--- config.mk ---
export PLATFORM = asap7
export DESIGN_NAME = serial_frame_controller
export DESIGN_NICKNAME = d
export VERILOG_FILES = /design/src/rtl/serial_frame_controller.sv
export SDC_FILE = /design/constraint.sdc
export NUM_CORES = 1
export LEC_CHECK = 0
export BUFFER_PORTS_ARGS = -buffer_cell BUFx2_ASAP7_75t_R
export CAP_MARGIN = 15
export CORE_MARGIN = 2
export CORE_UTILIZATION = 30
export CORNER = BC
export CTS_CLUSTER_DIAMETER = 10
export CTS_CLUSTER_SIZE = 40
export DETAILED_ROUTE_END_ITERATION = 8
export HOLD_SLACK_MARGIN = 2.0
export MAX_ROUTING_LAYER = M5
export PLACE_DENSITY_LB_ADDON = 0.05
export REMOVE_ABC_BUFFERS = 1
export SETUP_SLACK_MARGIN = 15.0
export SYNTH_ARGS = -nofsm -noshare
export SYNTH_HDL_FRONTEND = slang
export SYNTH_SLANG_ARGS = --single-unit
--- constraint.sdc ---
# times in ps, capacitances in fF
create_clock -name clk -period 360 [get_ports clk]
set_clock_uncertainty 5 [all_clocks]
set_input_delay 36 -clock clk [delete_from_list [all_inputs] [get_ports clk]]
set_output_delay 36 -clock clk [all_outputs]
set_load 3 [all_outputs]
--- src/rtl/serial_frame_controller.sv ---
// Serial frame sequencer: shifts in an address, checks it against MY_ADDR,
// captures the following payload into a one-entry valid/ready buffer.
module serial_frame_controller #(
    parameter int                ADDR_W  = 8,
    parameter logic [ADDR_W-1:0] MY_ADDR = 8'b00111111,
    parameter int                DATA_W  = 8
) (
    input  logic              clk,
    input  logic              rst,
    input  logic              frame,
    input  logic              sin_valid,
    input  logic              sin,
    output logic              selected,
    output logic [DATA_W-1:0] rx_data,
    output logic              rx_valid,
    input  logic              rx_ready,
    output logic              abort,
    output logic              overrun
);

    localparam int MAX_W = (ADDR_W > DATA_W) ? ADDR_W : DATA_W;
    localparam int CNT_W = $clog2(MAX_W + 1);

    typedef enum logic [1:0] {IDLE, ADDR, DATA, SKIP} state_t;

    state_t            state;
    logic [CNT_W-1:0]  count;
    logic [ADDR_W-1:0] areg;
    logic [DATA_W-1:0] dreg;
    logic [ADDR_W-1:0] a_next;
    logic [DATA_W-1:0] d_next;
    logic              take;

    always_comb begin
        take   = frame & sin_valid;
        a_next = {areg[ADDR_W-2:0], sin};
        d_next = {dreg[DATA_W-2:0], sin};
    end

    always_ff @(posedge clk) begin
        if (rst) begin
            state    <= IDLE;
            count    <= '0;
            areg     <= '0;
            dreg     <= '0;
            rx_data  <= '0;
            rx_valid <= 1'b0;
            selected <= 1'b0;
            abort    <= 1'b0;
            overrun  <= 1'b0;
        end else begin
            abort   <= 1'b0;
            overrun <= 1'b0;
            // Consumer drain; a payload loading this same cycle overrides it below.
            if (rx_valid && rx_ready)
                rx_valid <= 1'b0;

            case (state)
                IDLE: begin
                    if (take) begin
                        areg  <= a_next;
                        count <= CNT_W'(1);
                        state <= ADDR;
                    end
                end
                ADDR: begin
                    if (!frame) begin
                        abort    <= 1'b1;
                        selected <= 1'b0;
                        count    <= '0;
                        state    <= IDLE;
                    end else if (take) begin
                        areg <= a_next;
                        if (count == CNT_W'(ADDR_W - 1)) begin
                            count <= '0;
                            if (a_next == MY_ADDR) begin
                                selected <= 1'b1;
                                state    <= DATA;
                            end else begin
                                state <= SKIP;
                            end
                        end else begin
                            count <= count + 1'b1;
                        end
                    end
                end
                DATA: begin
                    if (!frame) begin
                        abort    <= 1'b1;
                        selected <= 1'b0;
                        count    <= '0;
                        state    <= IDLE;
                    end else if (take) begin
                        dreg <= d_next;
                        if (count == CNT_W'(DATA_W - 1)) begin
                            count <= '0;
                            state <= SKIP;
                            if (!rx_valid || rx_ready) begin
                                rx_data  <= d_next;
                                rx_valid <= 1'b1;
                            end else begin
                                overrun <= 1'b1;
                            end
                        end else begin
                            count <= count + 1'b1;
                        end
                    end
                end
                SKIP: begin
                    if (!frame) begin
                        selected <= 1'b0;
                        count    <= '0;
                        state    <= IDLE;
                    end
                end
                default: state <= IDLE;
            endcase
        end
    end

endmodule

==> results.py, run 1 <==
metrics = {
    "outcome": {
        "run_status": "finished, final reports clean",
    },
    "routing": {
        "avgRoutedWirePerCell_um": 1.565,
        "viasPerCell": 5.661,
        "drtPass1Iterations": 3,
        "routed_wl_um": 388,
        "drc": 0,
        "dr_total_vias": 1404,
        "drtAntennaViolNets": 0,
        "first_iter_violations": 22,
    },
    "critical_path": {
        "crit_path_end_kind": "register",
        "arrival_ps": 224,
        "crit_family": "simple AND/OR/NAND/NOR gates",
        "path_buf_inv": 1,
        "slowest_delay_ps": 67,
        "cp.required_ps": 391,
        "crit_chain": "INVx3 -> AND4x1 -> NAND2x2 -> OA211x2",
        "crit_type": "register to register",
        "cp_max_fo": 10,
        "slowest_stage": "DFFHQNx1",
        "start_kind": "register",
    },
    "die": {
        "io_pins": 18,
        "die_area_um2": 156.2,
        "die_y_um": 12.50,
        "fp.dieW_um": 12.50,
        "initial_core_util_pct": 31.75,
        "core_um2": 68.23,
        "core.rowCount": 30,
    },
    "logic_synthesis": {
        "synth.most_common_cell": "INVx1",
        "ys.flop_type": "DFFHQNx1",
        "async_flop_share_pct": 0,
        "ys_seq_elements": 32,
        "syn_inst": 172,
        "syn-cell-area_um2": 21.67,
        "synth.area.top_cells": "DFFHQNx1 (43%), OA211x2 (12%), NAND2x1 (7.7%)",
        "synthTopCellsByCount": "INVx1 (36), DFFHQNx1 (32), OA211x2 (23)",
        "syn_avg_cell_area_um2": 0.1260,
        "synth-seq-area-share_pct": 43.07,
        "yosysUniqueCellTypes": 29,
        "yosysTopAreaCellShare_pct": 43.07,
        "ys_warn_count": 1,
        "yosys.area.top_type": "DFFHQNx1",
    },
    "final_layout": {
        "drive_gt1_share_pct": 37.77,
        "antennaDiodeCount": 0,
        "final.fill_count": 337,
        "syn2layout_area_growth_pct": 12.99,
        "nNetsFinal": 193,
        "multi_input_area_um2": 9.812,
        "seqCellArea_um2": 9.331,
    },
    "place": {
        "routabilityCongestion": 0.5685,
        "hpwl_um": 281.4,
        "io_buffers": 17,
    },
    "timing": {
        "period_share_pct": 53.40,
        "setup_tns_ps": 0,
        "drv_slew": 0,
        "whs_ps": 12.59,
        "post-route-min-period_ps": 192.2,
        "max_freq_ghz": 5.202,
        "rsz0062_at_grt": "no",
        "setup_viol": 0,
        "max_slew_margin_pct": 66.91,
        "tightest_slew_ps": 105.9,
        "hold_viol_final": 0,
    },
    "power_and_ir_drop": {
        "power.density_mw_per_mm2": 9804,
        "irDropWorstVdd_uv": 1641,
        "p_leak_nw": 15.64,
    },
    "min_path": {
        "worstHoldPathType": "primary input to register",
    },
    "clock_network": {
        "clk_pin_slew_ps": 22,
        "root_buffer": "BUFx2",
        "clockBufferDepth": 2,
        "cts_tree": "done",
        "cts.htree.levels": 2,
        "numCtsBuffers": 5,
        "clock-sinks": 32,
        "clk_latency_ps": 37,
    },
    "global_routing": {
        "grt_max_degree": 26,
        "grt_pass1_vias": 1323,
        "grt_pass1_wl_um": 627,
        "overflow": 0,
        "grt.total_usage_pct": 4.154,
    },
    "run": {
        "max_cap_violations": 0,
    },
}
layout by cell type (no fill, tap or decap):
cell type / Yosys / layout
AND5x1: 1 / 1
AOI21x1: 2 / 2
AOI211x1: 1 / 1
AND3x1: 3 / 3
OR5x1: 3 / 3
AND2x2: 2 / 2
OA31x2: 1 / 1
OR2x2: 7 / 7
NOR2x1: 1 / 1
BUFx2: 4 / 25
OR3x1: 2 / 2
AO32x1: 2 / 2
XNOR2x2: 2 / 2
INVx1: 36 / 36
NAND2x1: 19 / 19
OA21x2: 5 / 5
AND4x1: 2 / 2
BUFx4f: 0 / 1
AO21x1: 11 / 11
AO22x2: 1 / 1
NAND2x2: 1 / 1
AND4x2: 1 / 1
INVx3: 1 / 1
OAI21x1: 1 / 1
NOR3x1: 1 / 1
OA211x2: 23 / 23
DFFHQNx1: 32 / 32
AND2x4: 1 / 1
routing by layer:
layer | track usage [%] | share of wire (%) | wire length [µm] | vias to the layer above
M1 | - | - | - | 599
M2 | 7.532 | 46 | 180 | 738
M3 | 5.328 | 43 | 165 | 54
M4 | 1.796 | 8.0 | 31 | 13
M5 | 1.067 | 2.8 | 11 | 0
M6 | - | 0 | 0 | 0
M7 | - | 0 | 0 | -
metrics by stage:
step | instance area [µm²] | power [W] | utilization, % | instances | setup WS [ps]
5_1_grt | 24.48 | 0.0002474 | 35.88 | 248 | 164.1
2_1_floorplan | 20.79 | 0.0001615 | - | 162 | 179.1
6_report | 24.48 | 0.0002400 | 35.88 | 248 | 167.8
4_1_cts | 24.41 | 0.0002410 | 35.77 | 247 | 169.8
3_5_place_dp | 23.78 | 0.0001666 | 34.85 | 239 | 153.9
3_3_place_gp | 23.78 | 0.0001665 | 34.85 | 239 | 154.8
worst min-delay path: stages:
cell,delay (ps)
BUFx2,14
NAND2x1,10
AOI21x1,8
worst paths after layout:
check	from	end	slack (ps)	cells past startpoint
setup / recovery	state[1]	rx_data[4]	168	4
hold / removal	sin	dreg[0]	13	3
setup reg to reg	state[1]	rx_data[4]	168	4
hold reg to reg	count[3]	count[3]	37	2
registers in the layout (all words and copies together) (netlist names):
name / cells
state: 2
dreg: 7
overrun: 1
rx_data: 8
abort: 1
selected: 1
count: 4
rx_valid: 1
areg: 7
area by class of cell:
cell class,count,area share (%)
repair buffers,18,5.360
multi-input cells,93,40.08
flip-flops and latches,32,38.12
well taps,60,7.147
inverters,37,6.730
clock buffers,8,2.561
kinds of logic after synthesis:
logic type,Yosys count,share of synthesized area [%]
AO/OA/AOI/OAI,47,24.36
XOR/XNOR,2,1.480
buffers and inverters,47,11.64
flip-flops,32,43.07
AND/OR/NAND/NOR,44,19.45
report_power, final:
part           internal, W   total, W  switching, W
Clock            0.0000324  0.0000786     0.0000462
Sequential        0.000136   0.000140    0.00000361
Combinational    0.0000108  0.0000214     0.0000106
Total             0.000180   0.000240     0.0000604
what timing repair did:
action,4_1_cts,5_1_grt
setup buffers,0,0
endpoints found under the hold margin,0,1
hold buffers,0,1
gates resized for setup,0,0
Power figures use the tool's default switching activity.
==> run 2, diff against run 1 <==
Clock period 360 ps to 170 ps, I/O delays scaled along.
==> results.py, run 2 (same netlist as run 1, synthesis figures left out) <==
metrics = {
    "outcome": {
        "run_status": "finished, final reports clean",
    },
    "timing": {
        "post-route-min-period_ps": 156.9,
        "rsz0062_at_grt": "yes",
        "setup_viol": 0,
        "fin_ws_ps": 13.06,
        "period_share_pct": 92.32,
        "hold_viol_final": 0,
        "drv_slew": 0,
        "tightest_slew_ps": 48.56,
        "max_freq_ghz": 6.372,
        "max_slew_margin_pct": 84.83,
    },
    "clock_network": {
        "root_buffer": "BUFx2",
        "cts_tree": "done",
        "clk_latency_ps": 38,
        "clk_pin_slew_ps": 24,
        "numCtsBuffers": 5,
        "cts.htree.levels": 2,
        "clock-sinks": 32,
        "clockBufferDepth": 2,
    },
    "power_and_ir_drop": {
        "irDropWorstVdd_uv": 3575,
        "totalPowerFinal_w": 0.0005434,
        "p_sw_w": 0.0001361,
        "seq_power_share_pct": 54.2,
        "comb_power_share_pct": 10.1,
        "power.density_mw_per_mm2": 20600,
        "p_clk_share_pct": 35.7,
        "p_leak_nw": 18.11,
        "internal_power_w": 0.0004073,
        "swShare_pct": 25.04,
    },
    "die": {
        "fp.dieW_um": 12.50,
        "die_area_um2": 156.2,
        "core_um2": 68.23,
        "io_pins": 18,
        "die_y_um": 12.50,
        "initial_core_util_pct": 31.75,
        "core.rowCount": 30,
    },
    "final_layout": {
        "nNetsFinal": 211,
        "regMostFlops": "rx_data",
        "final_cell_mix": "INVx1 (36), DFFHQNx1 (30), BUFx2 (26), OA211x2 (23), NAND2x1 (19)",
        "largest_reg_flops": 8,
        "antennaDiodeCount": 0,
        "drive_gt1_share_pct": 44.17,
        "final_common_cell": "INVx1",
        "reg_top3": "rx_data (8), areg (7), dreg (7)",
        "syn2layout_area_growth_pct": 21.74,
        "final.fill_count": 372,
    },
    "min_path": {
        "worstHoldPathType": "primary input to register",
    },
    "critical_path": {
        "crit_family": "flip-flops",
        "crit_type": "register to register",
        "slowest_stage": "DFFHQNx2",
        "slowest_delay_ps": 56,
        "arrival_ps": 183,
        "path_buf_inv": 2,
        "cp_max_fo": 10,
        "start_kind": "register",
        "crit_path_end_kind": "register",
        "cp.required_ps": 196,
        "crit_chain": "INVx3 -> AND4x1 -> BUFx6f -> AO21x1 -> OA211x2",
    },
    "place": {
        "pre_cts_ws_ps": 1.207,
        "io_buffers": 17,
        "routabilityCongestion": 0.5476,
        "hpwl_um": 299.3,
    },
    "routing": {
        "drc": 0,
        "dr_total_vias": 1509,
        "drtPass1Iterations": 2,
        "first_iter_violations": 55,
        "viasPerCell": 5.673,
        "drtAntennaViolNets": 0,
        "routed_wl_um": 413,
        "avgRoutedWirePerCell_um": 1.553,
    },
    "global_routing": {
        "grt_pass1_vias": 1498,
        "overflow": 0,
        "grt_max_degree": 17,
        "grt.total_usage_pct": 4.569,
        "grt_pass1_wl_um": 704,
    },
    "run": {
        "max_cap_violations": 0,
    },
}
## run 2: changes by cell type in the layout (fill, tap and decap cells not counted)
cell | previous run | this run
BUFx6f | 0 | 3
DFFHQNx1 | 32 | 30
DFFHQNx2 | 0 | 2
INVx3 | 1 | 2
BUFx3 | 0 | 12
BUFx2 | 25 | 26
BUFx12 | 0 | 1
## run 2: area by class of cell
class                           instances  area (µm²)  area share [%]
Sequential cell                        32       9.360           35.49
Tap cell                               60       1.750           6.634
Clock inverter                          1     0.07290          0.2764
Clock buffer                            7      0.6707           2.543
Timing Repair Buffer                   36       3.062           11.61
Multi-Input combinational cell         93       9.812           37.20
Inverter                               37       1.648           6.247
## run 2: worst paths after layout
check                 from          to  slack [ps]  depth (start not counted)
setup / recovery  state[1]  rx_data[5]          13                          5
hold / removal         rst       abort           3                          4
setup reg to reg  state[1]  rx_data[5]          13                          5
hold reg to reg   count[3]    count[3]          38                          2
## run 2: power groups by stage
stage | Sequential, W | Clock, W | Combinational (W)
final | 0.000295 | 0.000194 | 0.0000548
after global placement | 0.000306 | 0 | 0.0000518
after floorplan | 0.000307 | 0 | 0.0000349
after detailed placement | 0.000306 | 0 | 0.0000522
after CTS | 0.000295 | 0.000197 | 0.0000550
after global routing | 0.000295 | 0.000205 | 0.0000576
## run 2: per-stage QoR
stage          hold slack, ps  area (µm²)  setup TNS, ps  instances  utilization [%]
6_report                3.085       26.38              0        266            38.65
4_1_cts                 2.242       26.38              0        266            38.65
3_3_place_gp            26.44       24.80              0        250            36.35
5_1_grt                 3.783       26.38              0        266            38.65
3_5_place_dp            25.99       24.80              0        250            36.35
2_1_floorplan           6.734       20.79         -86.71        162                -
## run 2: metal layers
layer	vias up	global-route usage, %	wire (µm)
M7	-	-	0
M6	0	-	0
M5	0	0.9336	10
M4	12	1.770	31
M3	44	6.278	182
M2	818	8.175	189
M1	635	-	-
## run 2: repair_timing
| action | in CTS | in global routing |
|---|---|---|
| endpoints found under the setup margin | 17 | 12 |
| hold buffers | 3 | 0 |
| gates resized for setup | 3 | 0 |
| pin swaps | 3 | 1 |
| setup buffers | 5 | 0 |
| gates cloned | 0 | 0 |
| endpoints found under the hold margin | 5 | 0 |
## run 2: worst min-delay path: cells and delay by family
kind | cells | cell delay [ps]
buf+inv | 3 | 31
simple gates | 1 | 12
